**src/rtl/conv_window_addr_gen.sv**
```systemverilog
`default_nettype none
// ============================================================================
// Module      : conv_window_addr_gen
// Description : Accepts one (height, width) anchor per window from the anchor
//               generator and emits the KxK feature-map read addresses.
// Revision    : 1.0 - initial release
// ============================================================================
module conv_window_addr_gen #(
    parameter int KERNEL_SIZE = 3,
    parameter int IMG_WIDTH   = 32,
    parameter int BASE_ADDR   = 0,
    parameter int ADDR_WIDTH  = 16,
    parameter int ANCHOR_NUM  = 900
) (
    input  logic                  clk,
    input  logic                  rst,
    input  logic                  enable,
    output logic                  anchor_en,
    output logic                  anchor_pause,
    input  logic [31:0]           anchor_height,
    input  logic [31:0]           anchor_width,
    output logic [ADDR_WIDTH-1:0] addr,
    output logic                  addr_vld,
    input  logic                  addr_rdy,
    output logic                  win_last,
    output logic                  frame_done
);

    localparam int c_IDX_W  = (KERNEL_SIZE > 1) ? $clog2(KERNEL_SIZE) : 1;
    localparam int c_CNT_W  = $clog2(ANCHOR_NUM + 1);
    localparam int c_CALC_W = (ADDR_WIDTH > 32) ? ADDR_WIDTH : 32;

    localparam logic [c_IDX_W-1:0]    c_K_LAST      = c_IDX_W'(KERNEL_SIZE - 1);
    localparam logic [c_CNT_W-1:0]    c_ANCHOR_LAST = c_CNT_W'(ANCHOR_NUM - 1);
    localparam logic [ADDR_WIDTH-1:0] c_ROW_STEP    = ADDR_WIDTH'(IMG_WIDTH - KERNEL_SIZE + 1);
    localparam logic [c_CALC_W-1:0]   c_BASE        = c_CALC_W'(BASE_ADDR);
    localparam logic [c_CALC_W-1:0]   c_PITCH       = c_CALC_W'(IMG_WIDTH);

    localparam logic [1:0] c_S_IDLE = 2'd0;
    localparam logic [1:0] c_S_LOAD = 2'd1;
    localparam logic [1:0] c_S_WALK = 2'd2;
    localparam logic [1:0] c_S_DONE = 2'd3;

    logic [1:0]            r_state,        w_state;
    logic                  r_anchor_en,    w_anchor_en;
    logic                  r_anchor_pause, w_anchor_pause;
    logic [ADDR_WIDTH-1:0] r_addr,         w_addr;
    logic                  r_addr_vld,     w_addr_vld;
    logic [c_IDX_W-1:0]    r_row,          w_row;
    logic [c_IDX_W-1:0]    r_col,          w_col;
    logic [c_CNT_W-1:0]    r_cnt,          w_cnt;
    logic [31:0]           r_h,            w_h;
    logic [31:0]           r_w,            w_w;

    logic                  w_accept;
    logic                  w_handshake;
    logic [c_CALC_W-1:0]   w_load_full;
    logic [ADDR_WIDTH-1:0] w_load_addr;
    logic                  w_unused_calc;

    // Window origin; the only place the multiplier is used.
    assign w_load_full   = c_BASE + c_CALC_W'(r_h) * c_PITCH + c_CALC_W'(r_w);
    assign w_load_addr   = w_load_full[ADDR_WIDTH-1:0];
    assign w_unused_calc = ^w_load_full;

    assign w_accept    = (r_state == c_S_IDLE) && r_anchor_en && !r_anchor_pause;
    assign w_handshake = r_addr_vld && addr_rdy;

    always_comb begin
        w_state     = r_state;
        w_anchor_en = enable;
        w_addr      = r_addr;
        w_addr_vld  = r_addr_vld;
        w_row       = r_row;
        w_col       = r_col;
        w_cnt       = r_cnt;
        w_h         = r_h;
        w_w         = r_w;

        case (r_state)
            c_S_IDLE: begin
                if (w_accept) begin
                    w_h     = anchor_height;
                    w_w     = anchor_width;
                    w_state = c_S_LOAD;
                end
            end
            c_S_LOAD: begin
                w_addr     = w_load_addr;
                w_row      = '0;
                w_col      = '0;
                w_addr_vld = 1'b1;
                w_state    = c_S_WALK;
            end
            c_S_WALK: begin
                if (w_handshake) begin
                    if (r_col != c_K_LAST) begin
                        w_col  = r_col + c_IDX_W'(1);
                        w_addr = r_addr + ADDR_WIDTH'(1);
                    end else if (r_row != c_K_LAST) begin
                        w_col  = '0;
                        w_row  = r_row + c_IDX_W'(1);
                        w_addr = r_addr + c_ROW_STEP;
                    end else begin
                        w_addr_vld = 1'b0;
                        w_cnt      = r_cnt + c_CNT_W'(1);
                        w_state    = (r_cnt == c_ANCHOR_LAST) ? c_S_DONE : c_S_IDLE;
                    end
                end
            end
            c_S_DONE: begin
                w_cnt   = '0;
                w_state = c_S_IDLE;
            end
            default: w_state = c_S_IDLE;
        endcase

        // Dropping enable abandons any window and returns to the reset picture.
        if (!enable) begin
            w_state    = c_S_IDLE;
            w_addr     = '0;
            w_addr_vld = 1'b0;
            w_row      = '0;
            w_col      = '0;
            w_cnt      = '0;
            w_h        = '0;
            w_w        = '0;
        end

        // Generator may only advance while we sit in IDLE waiting for it.
        w_anchor_pause = !(w_anchor_en && (w_state == c_S_IDLE));
    end

    always_ff @(posedge clk) begin
        if (rst) begin
            r_state        <= c_S_IDLE;
            r_anchor_en    <= 1'b0;
            r_anchor_pause <= 1'b1;
            r_addr         <= '0;
            r_addr_vld     <= 1'b0;
            r_row          <= '0;
            r_col          <= '0;
            r_cnt          <= '0;
            r_h            <= '0;
            r_w            <= '0;
        end else begin
            r_state        <= w_state;
            r_anchor_en    <= w_anchor_en;
            r_anchor_pause <= w_anchor_pause;
            r_addr         <= w_addr;
            r_addr_vld     <= w_addr_vld;
            r_row          <= w_row;
            r_col          <= w_col;
            r_cnt          <= w_cnt;
            r_h            <= w_h;
            r_w            <= w_w;
        end
    end

    assign anchor_en    = r_anchor_en;
    assign anchor_pause = r_anchor_pause;
    assign addr         = r_addr;
    assign addr_vld     = r_addr_vld;
    assign win_last     = r_addr_vld && (r_row == c_K_LAST) && (r_col == c_K_LAST);
    assign frame_done   = (r_state == c_S_DONE);

endmodule
`default_nettype wire

```
**config.mk**
```make
export PLATFORM = asap7
export DESIGN_NAME = conv_window_addr_gen
export DESIGN_NICKNAME = d
export VERILOG_FILES = /design/src/rtl/conv_window_addr_gen.sv
export SDC_FILE = /design/constraint.sdc
export NUM_CORES = 1
export LEC_CHECK = 0
export ABC_AREA = 1
export BUFFER_PORTS_ARGS = -buffer_cell BUFx2_ASAP7_75t_R
export CAP_MARGIN = 15
export CORE_AREA = 1.5 1.5 12.5 12.7
export CORNER = WC
export DETAILED_ROUTE_END_ITERATION = 7
export DIE_AREA = 0 0 14 14.2
export GPL_ROUTABILITY_DRIVEN = 0
export HOLD_SLACK_MARGIN = 5.0
export MAX_ROUTING_LAYER = M5
export PLACE_DENSITY = 0.8
export SLEW_MARGIN = 20
export SYNTH_ARGS = -nofsm -noshare
export SYNTH_HDL_FRONTEND = slang
export SYNTH_SLANG_ARGS = --single-unit
```
**constraint.sdc**
```tcl
# times in ps, capacitances in fF
create_clock -name clk -period 380 [get_ports clk]
set_input_delay 76 -clock clk [delete_from_list [all_inputs] [get_ports clk]]
set_output_delay 76 -clock clk [all_outputs]
set_load 2 [all_outputs]
```
==> results.toml, run 1 <==
[status]
status = "finished with violations"
violations = "negative setup slack"

[global_route]
overflow = 0
grt_use_total = 0.0944
grt_pass1_vias = 4474
grt_max_degree = 37
grt_pass1_wl_mm = 1.90

[synth]
ys_seq_area_frac = 0.301
synthesis.nets = 588
ys_seq_elements = 62
synth.avg_cell_area_um2 = 0.116
synthArstFlopShare = 0
yosysWarningCount = 1
yosys_most_used_dff = "DFFHQNx1"
synth.distinct_cells = 35
syn_area_um2 = 60.1
synth_cells = 519

[power_and_ir_drop]
p_per_area_nw_per_um2 = 4130
vdd_ir_drop_max_mv = 2.82
p_leak_nw = 1090

[clock_tree]
cts_sinks = 62
htreeDepth = 3
cts_inserted_buffers = 9
cts_tree = "built"
clockBufferDepth = 2
clkLatencyLatePin_ps = 93
root_buffer = "BUFx4"
path_clk_slew_ps = 33

[hold_path]
min_to = "r_state[1]"
hp-start = "rst"
min_path_cells = 3
min-delay-path-class = "primary input to flip-flop"

[place]
port-buffer-count = 51
dp_hpwl_um = 899
dpl_worst_slack_ps = -30.3
placed_cell_area_um2 = 69.5

[cells_and_area]
final_common_cell = "BUFx2"
finish.utilization = 0.603
syn2layout_area_growth_pct = 21.7
most-common-layout-cells = "118 x BUFx2, 76 x INVx1, 62 x DFFHQNx1"
antenna_cells = 0
nets = 711
drive_gt1_frac = 0.399
fin_area_um2 = 73.2

[detailed_routing]
finalWirelength_mm = 1.13
drt-initial-drc-count = 104
antenna_left = 0
drc_errors = 0
wl_per_cell_um = 1.55
vias_per_cell = 6.19
num_vias = 4508
detail_route.first_pass.iterations = 3

[sta]
finalWorstSetupSlack_ps = -29.3
min_period_ps = 409
hold_viol = 0
fmax_mhz = 2440
relSlewSlack = 0.649
finalCritPeriodShare = 1.08
fin_skew_ps = 7.43
setup_viol = 24
worst_pin_slew_ps = 112
rsz0062_at_grt = "true"
drv_slew = 0

[setup_path]
reg2reg_from = "r_col[1]"
critPathLaunchType = "flip-flop"
end_kind = "flip-flop"
crit_type = "flip-flop to flip-flop"
r2r-end = "addr[12]"
reg2regPathDepth = 10
cp.required_ps = 449
path_max_fanout = 8
critPathArrivalTime_ps = 479
ff2ff_setup_slack_ps = -29

[flow_run]
max-cap-violations = 0

[floorplanning]
die_area_um2 = 199
die_w_um = 14
start_util = 0.496
core_area_um2 = 121
die_y_um = 14.2
io_pins = 89
rows = 41
-- metal layers --
layer  wire, µm  vias to the layer above  GRT usage
M7            0                        -          -
M6            0                        0          -
M5           33                        0     0.0236
M4          100                       30     0.0278
M3          558                      181      0.148
M2          439                     2403      0.154
M1            -                     1894          -
-- worst max path at each step --
stage	slack (ps)	startpoint	endpoint	cells after the start
final	-29	r_col[1]	addr[12]	10
after global routing	-38	r_col[1]	addr[14]	10
after detailed placement	-30	r_state[0]	addr[12]	8
after CTS	-19	r_col[1]	addr[3]	10
after global placement	-21	r_state[0]	addr[12]	8
after floorplan	-37	r_state[1]	r_col[0]	10
-- cells in the mapped netlist, types with 2 or more instances --
master / n / share of area
AND2x2: 32 / 0.047
AND3x1: 20 / 0.029
AND4x1: 3 / 0.0051
AO21x1: 44 / 0.064
AOI211x1: 2 / 0.0058
AOI21x1: 39 / 0.076
BUFx2: 26 / 0.032
BUFx3: 3 / 0.0044
BUFx6f: 3 / 0.0073
DFFHQNx1: 62 / 0.30
INVx1: 77 / 0.056
INVx2: 5 / 0.0048
INVx4: 2 / 0.0029
NAND2x1: 54 / 0.079
NAND2x2: 4 / 0.0097
NAND3x1: 8 / 0.021
NOR2x1: 46 / 0.067
NOR2x2: 4 / 0.0097
NOR3x1: 5 / 0.013
OA211x2: 16 / 0.031
OA21x2: 13 / 0.022
OAI21x1: 22 / 0.043
OR3x1: 5 / 0.0073
XNOR2x2: 3 / 0.0080
XOR2x2: 11 / 0.029
-- flip-flops by register name, indices dropped and copies added, names as in the netlist --
signal and count:
r_row 2, r_cnt 10, r_h 11, r_state 2
addr_vld 1, anchor_en 1, anchor_pause 1, r_col 2
addr 16, r_w 16
-- cell type report --
cell class,count,area [µm²]
Fill cell,627,48.2
Timing Repair inverter,1,0.0729
Inverter,85,3.94
Clock buffer,11,1.56
Tap cell,82,2.39
Sequential cell,62,18.1
Timing Repair Buffer,144,11.4
Clock inverter,4,0.321
Multi-Input combinational cell,339,35.4
-- worst max-delay path, stage by stage (launching register included) --
cell	delay, ps
DFFHQNx1	98
BUFx3	41
INVx3	14
NAND2x2	20
NOR2x1	24
AND2x2	40
NOR2x2	29
INVx4	24
BUFx6f	35
AO21x1	36
AOI21x1	21
-- stage by stage --
| stage | hold WS, ps | TNS [ps] | std cells | power (mW) |
|---|---|---|---|---|
| finish | 21.7 | -516 | 728 | 0.303 |
| global route | 15.8 | -788 | 728 | 0.310 |
| CTS | 20.5 | -330 | 726 | 0.303 |
| detailed placement | 100 | -491 | 698 | 0.183 |
| global placement | 96.0 | -362 | 698 | 0.183 |
| floorplan | 71.0 | -547 | 519 | 0.176 |
-- cells by family (layout without fill, tap and decap cells) --
family,after synthesis,in the layout,share of synthesized area
adders and majority gates,2,2,0.00558
xor gates and xnor gates,14,14,0.0373
AOI/OAI and AO/OA,136,136,0.241
DFF,62,62,0.301
and+or+nand+nor,187,187,0.303
buffers and inverters,118,245,0.112
-- power breakdown --
part / internal, mW / switching (mW) / leakage [nW]
Clock: 0.0664 / 0.0584 / 33.9
Combinational: 0.0110 / 0.0115 / 895
Sequential: 0.153 / 0.000893 / 157
-- timing repair --
| action | CTS | global route |
|---|---|---|
| pin swaps | 6 | 8 |
| hold endpoints to repair | 1 | 0 |
| gates resized for setup | 10 | 11 |
| hold buffers | 1 | 0 |
| setup buffers | 11 | 2 |
| endpoints found under the setup margin | 25 | 35 |
| gates cloned | 1 | 1 |
(Power assumes the default switching activity.)
==> inputs of run 2 (changes only) <==
--- a/config.mk
+++ b/config.mk
@@ -8,10 +8,12 @@
 export ABC_AREA = 1
 export BUFFER_PORTS_ARGS = -buffer_cell BUFx2_ASAP7_75t_R
 export CAP_MARGIN = 15
-export CORE_AREA = 1.5 1.5 12.5 12.7
+export CELL_PAD_IN_SITES_DETAIL_PLACEMENT = 1
+export CELL_PAD_IN_SITES_GLOBAL_PLACEMENT = 1
+export CORE_AREA = 1.5 1.5 14.1 14.3
 export CORNER = WC
 export DETAILED_ROUTE_END_ITERATION = 7
-export DIE_AREA = 0 0 14 14.2
+export DIE_AREA = 0 0 15.6 15.8
 export GPL_ROUTABILITY_DRIVEN = 0
 export HOLD_SLACK_MARGIN = 5.0
 export MAX_ROUTING_LAYER = M5
==> run 2 against run 1 <==
  * The flow still finishes with violations (negative setup slack)
  * Die area up 24%
  * Utilization is 11 points lower
  * Clock skew is 2.0 ps lower
  * Power up 7.0%
  * Combinational power rose by 13%
  * Register-to-register slack lost 2 ps
  * First-iteration DRC count down 44%
  * Sequential power about the same
  * Clock power increased by 14%
  * Final area up 5.5%
  * Largest cell class unchanged
  * Largest power group unchanged
==> results.toml, run 2 (synthesis results as in run 1) <==
[status]
status = "finished with violations"
violations = "negative setup slack"

[detailed_routing]
wl_per_cell_um = 1.77
num_vias = 4621
drc_errors = 0
detail_route.first_pass.iterations = 3
drt-initial-drc-count = 58
m2Wirelength_um = 560
finalWirelength_mm = 1.36
wl_m4_um = 75
antenna_left = 0
wl_m3_um = 674
vias_per_cell = 6.02

[clock_tree]
clockBufferDepth = 2
cts_inserted_buffers = 9
root_buffer = "BUFx4"
htreeDepth = 3
path_clk_slew_ps = 32
cts_sinks = 62
clkLatencyLatePin_ps = 91
cts_tree = "built"

[power_and_ir_drop]
p_per_area_nw_per_um2 = 4190
p_sw_frac = 0.214
switching_power_uw = 69.4
p_comb_frac = 0.081
pwr-share-clk = 0.442
vdd_ir_drop_max_mv = 1.50
p_seq_frac = 0.477
p_leak_nw = 1200
p_int_uw = 253

[floorplanning]
io_pins = 89
die_area_um2 = 246
die_y_um = 15.8
core_area_um2 = 156
start_util = 0.385
rows = 46
die_w_um = 15.6

[sta]
fmax_mhz = 2430
setup_viol = 50
rsz0062_at_grt = "true"
worst_pin_slew_ps = 92.3
finalCritPeriodShare = 1.08
min_period_ps = 411
fin_skew_ps = 5.42
hold_viol = 0
drv_slew = 0
relSlewSlack = 0.712
finalWorstSetupSlack_ps = -31.0
fin_tns_setup_ps = -669
fin_hold_ws_ps = 21.6

[global_route]
overflow = 0
grt_max_degree = 36
grt_use_total = 0.0875
grt_pass1_vias = 4722
grt_pass1_wl_mm = 2.18

[setup_path]
critPathLaunchType = "flip-flop"
crit_type = "flip-flop to flip-flop"
cp.required_ps = 449
path_max_fanout = 5
end_kind = "flip-flop"
critPathArrivalTime_ps = 480

[place]
dpl_worst_slack_ps = -31.0
dp_hpwl_mm = 1.02
port-buffer-count = 51
place_inst = 720

[cells_and_area]
most-common-layout-cells = "128 x BUFx2, 77 x INVx1, 62 x DFFHQNx1"
layoutNonFillerInstCount = 767
antenna_cells = 0
nets = 740
syn2layout_area_growth_pct = 28.4
final_common_cell = "BUFx2"
seq_area_um2 = 18.1
finish.utilization = 0.494
drive_gt1_frac = 0.425
multi_input_area_um2 = 35.4
nFillCells = 1145

[hold_path]
min-delay-path-class = "primary input to flip-flop"

[flow_run]
max-cap-violations = 0
==> run 2: cell type report <==
cell class                 count  area share
timing repair inverter         1    0.000944
sequential                    62       0.234
tap                           92      0.0347
inverter                      85      0.0508
timing repair buffer         173       0.192
clock buffer                  15      0.0285
multi-input combinational    339       0.459
==> run 2: metal layers <==
layer / vias to the layer above / track usage / share of wire
M6: 0 / - / 0
M3: 143 / 0.137 / 0.50
M5: 0 / 0.0252 / 0.033
M2: 2496 / 0.148 / 0.41
M4: 31 / 0.0163 / 0.055
M7: - / - / 0
M1: 1951 / - / -
==> run 2: final timing paths <==
kind / startpoint / end / slack, ps / cells past startpoint
min: rst / r_state[1] / 22 / 3
min reg2reg: r_cnt[1] / r_cnt[1] / 102 / 2
max: r_col[1] / addr[2] / -31 / 10
max reg2reg: r_col[1] / addr[2] / -31 / 10
==> run 2: critical path: stages (launching register included) <==
cell      delay [ps]
DFFHQNx1          96
BUFx3             41
INVx3             15
NAND2x2           23
NOR2x1            27
AND2x2            38
NOR2x2            29
INVx4             25
AO21x1            37
AO21x1            36
AOI21x1           18
==> run 2: power by group through the flow <==
| stage | Combinational (mW) | Clock [mW] | Sequential [mW] |
|---|---|---|---|
| floorplan | 0.0153 | 0 | 0.160 |
| detailed placement | 0.0242 | 0 | 0.160 |
| global placement | 0.0238 | 0 | 0.160 |
| finish | 0.0264 | 0.143 | 0.154 |
| global route | 0.0278 | 0.150 | 0.154 |
| CTS | 0.0251 | 0.144 | 0.154 |
==> run 2: timing repair <==
item | in CTS | in global routing
pin swaps | 13 | 10
gates cloned | 1 | 2
hold endpoints to repair | 1 | 0
gates resized for setup | 15 | 22
setup buffers | 17 | 12
hold buffers | 1 | 0
endpoints found under the setup margin | 24 | 36
==> run 2: per-stage QoR <==
step | area, µm² | total power, mW
final | 77.2 | 0.324
after global placement | 71.2 | 0.184
after CTS | 75.3 | 0.324
after floorplan | 60.1 | 0.176
after detailed placement | 71.2 | 0.184
after global routing | 77.2 | 0.332
==> inputs of run 3 (changes only) <==
--- a/config.mk
+++ b/config.mk
@@ -18,6 +18,7 @@
 export HOLD_SLACK_MARGIN = 5.0
 export MAX_ROUTING_LAYER = M5
 export PLACE_DENSITY = 0.8
+export SETUP_SLACK_MARGIN = 2.0
 export SLEW_MARGIN = 20
 export SYNTH_ARGS = -nofsm -noshare
 export SYNTH_HDL_FRONTEND = slang
==> run 3 against run 2 <==
  * The run still ends with negative setup slack unresolved
  * Clock skew is essentially flat
  * First-iteration DRC count grew 16%
  * Via count grew 0.41%
  * Power grew 5.1%
  * Utilization is the same
  * Maximum frequency grew 0.97%
  * Global-route usage is essentially flat
  * Critical path depth shrank 5
  * Die area is the same
==> results.toml, run 3 (synthesis results as in run 1) <==
[sta]
worst_pin_slew_ps = 94.9
finalWorstSetupSlack_ps = -27.1
relSlewSlack = 0.703
min_period_ps = 407
setup_viol = 32
hold_viol = 0
drv_slew = 0
finalCritPeriodShare = 1.07
fin_tns_setup_ps = -431
fin_skew_ps = 5.43
fin_hold_ws_ps = 21.3
fmax_mhz = 2460
rsz0062_at_grt = "true"

[hold_path]
min_path_cells = 2
min_to = "anchor_en"
hp-start = "enable"
min-delay-path-class = "primary input to flip-flop"

[cells_and_area]
nFillCells = 1114
seq_area_um2 = 18.1
most-common-layout-cells = "122 x BUFx2, 75 x INVx1, 62 x DFFHQNx1"
syn2layout_area_growth_pct = 28.4
antenna_cells = 0
drive_gt1_frac = 0.422
layoutNonFillerInstCount = 762
final_common_cell = "BUFx2"
multi_input_area_um2 = 35.4
finish.utilization = 0.494
nets = 734

[setup_path]
reg2regPathDepth = 9
cp_cell_sequence = "BUFx3, NOR2x2, BUFx6f, AND3x1, BUFx3"
end_kind = "output port"
path_max_fanout = 3
reg2reg_from = "r_state[0]"
slowest_stage = "DFFHQNx1"
critPathLaunchType = "flip-flop"
cpPeakStageDelay_ps = 87
crit_type = "flip-flop to output port"
cp.required_ps = 304
crit_buf_inv = 3
critPathTopFamily = "buffers and inverters"
ff2ff_setup_slack_ps = -25
r2r-end = "addr[4]"
critPathArrivalTime_ps = 331
cp_common_cell = "BUFx3"

[clock_tree]
cts_tree = "built"
cts_inserted_buffers = 9
clkLatencyLatePin_ps = 91
htreeDepth = 3
clockBufferDepth = 2
cts_sinks = 62
path_clk_slew_ps = 33
root_buffer = "BUFx4"

[detailed_routing]
detail_route.first_pass.iterations = 5
drc_errors = 0
vias_per_cell = 6.09
num_vias = 4640
finalWirelength_mm = 1.37
drt-initial-drc-count = 67
wl_per_cell_um = 1.80
antenna_left = 0
wl_m4_um = 88
m2Wirelength_um = 559
wl_m3_um = 685

[global_route]
overflow = 0
grt_pass1_vias = 4695
grt_pass1_wl_mm = 2.18
grt_use_total = 0.0878
grt_max_degree = 36

[floorplanning]
die_w_um = 15.6
die_area_um2 = 246
start_util = 0.385
core_area_um2 = 156
die_y_um = 15.8
rows = 46
io_pins = 89

[power_and_ir_drop]
p_leak_nw = 1210
vdd_ir_drop_max_mv = 2.36
p_per_area_nw_per_um2 = 4410

[status]
violations = "negative setup slack"
status = "finished with violations"

[place]
dp_hpwl_mm = 1.03
dpl_worst_slack_ps = -31.3
place_inst = 718
port-buffer-count = 51

[flow_run]
max-cap-violations = 0
run 3: layer usage:
metal | GRT usage | part of all wire | vias up
M1 | - | - | 1940
M2 | 0.150 | 0.41 | 2491
M3 | 0.140 | 0.50 | 174
M4 | 0.0155 | 0.064 | 35
M5 | 0.0214 | 0.028 | 0
M6 | - | 0 | 0
M7 | - | 0 | -
run 3: repair_timing:
action | in CTS | in global routing
hold buffers | 1 | 0
setup buffers | 15 | 9
pin swaps | 7 | 7
resized for setup | 16 | 34
setup endpoints to repair | 37 | 48
endpoints found under the hold margin | 1 | 0
cloned | 1 | 4
run 3: how the worst max path moves through the flow:
stage / startpoint / end / slack [ps] / cells past startpoint
6_report: r_col[1] / win_last / -27 / 5
5_1_grt: r_col[1] / win_last / -40 / 5
4_1_cts: r_col[1] / addr[7] / -22 / 10
3_5_place_dp: r_state[0] / addr[9] / -31 / 8
3_3_place_gp: r_state[0] / addr[14] / -24 / 8
2_1_floorplan: r_state[1] / r_col[0] / -37 / 10
run 3: metrics by stage:
| stage | total power [mW] | area (µm²) |
|---|---|---|
| 2_1_floorplan | 0.176 | 60.2 |
| 3_3_place_gp | 0.184 | 71.1 |
| 3_5_place_dp | 0.184 | 71.1 |
| 4_1_cts | 0.340 | 75.3 |
| 5_1_grt | 0.349 | 77.2 |
| 6_report | 0.340 | 77.2 |
run 3: cell type report:
type,instances,area share
Timing Repair inverter,1,0.000944
Sequential cell,62,0.234
Clock buffer,15,0.0315
Clock inverter,1,0.00132
Timing Repair Buffer,167,0.188
Multi-Input combinational cell,339,0.458
Tap cell,92,0.0347
Inverter,85,0.0513
run 3: power by group:
part | internal, mW | switching (mW) | leakage, nW | total [mW]
sequential | 0.153 | 0.000823 | 157 | 0.154
combinational | 0.0132 | 0.0126 | 1000 | 0.0269
clock | 0.100 | 0.0590 | 48.7 | 0.159
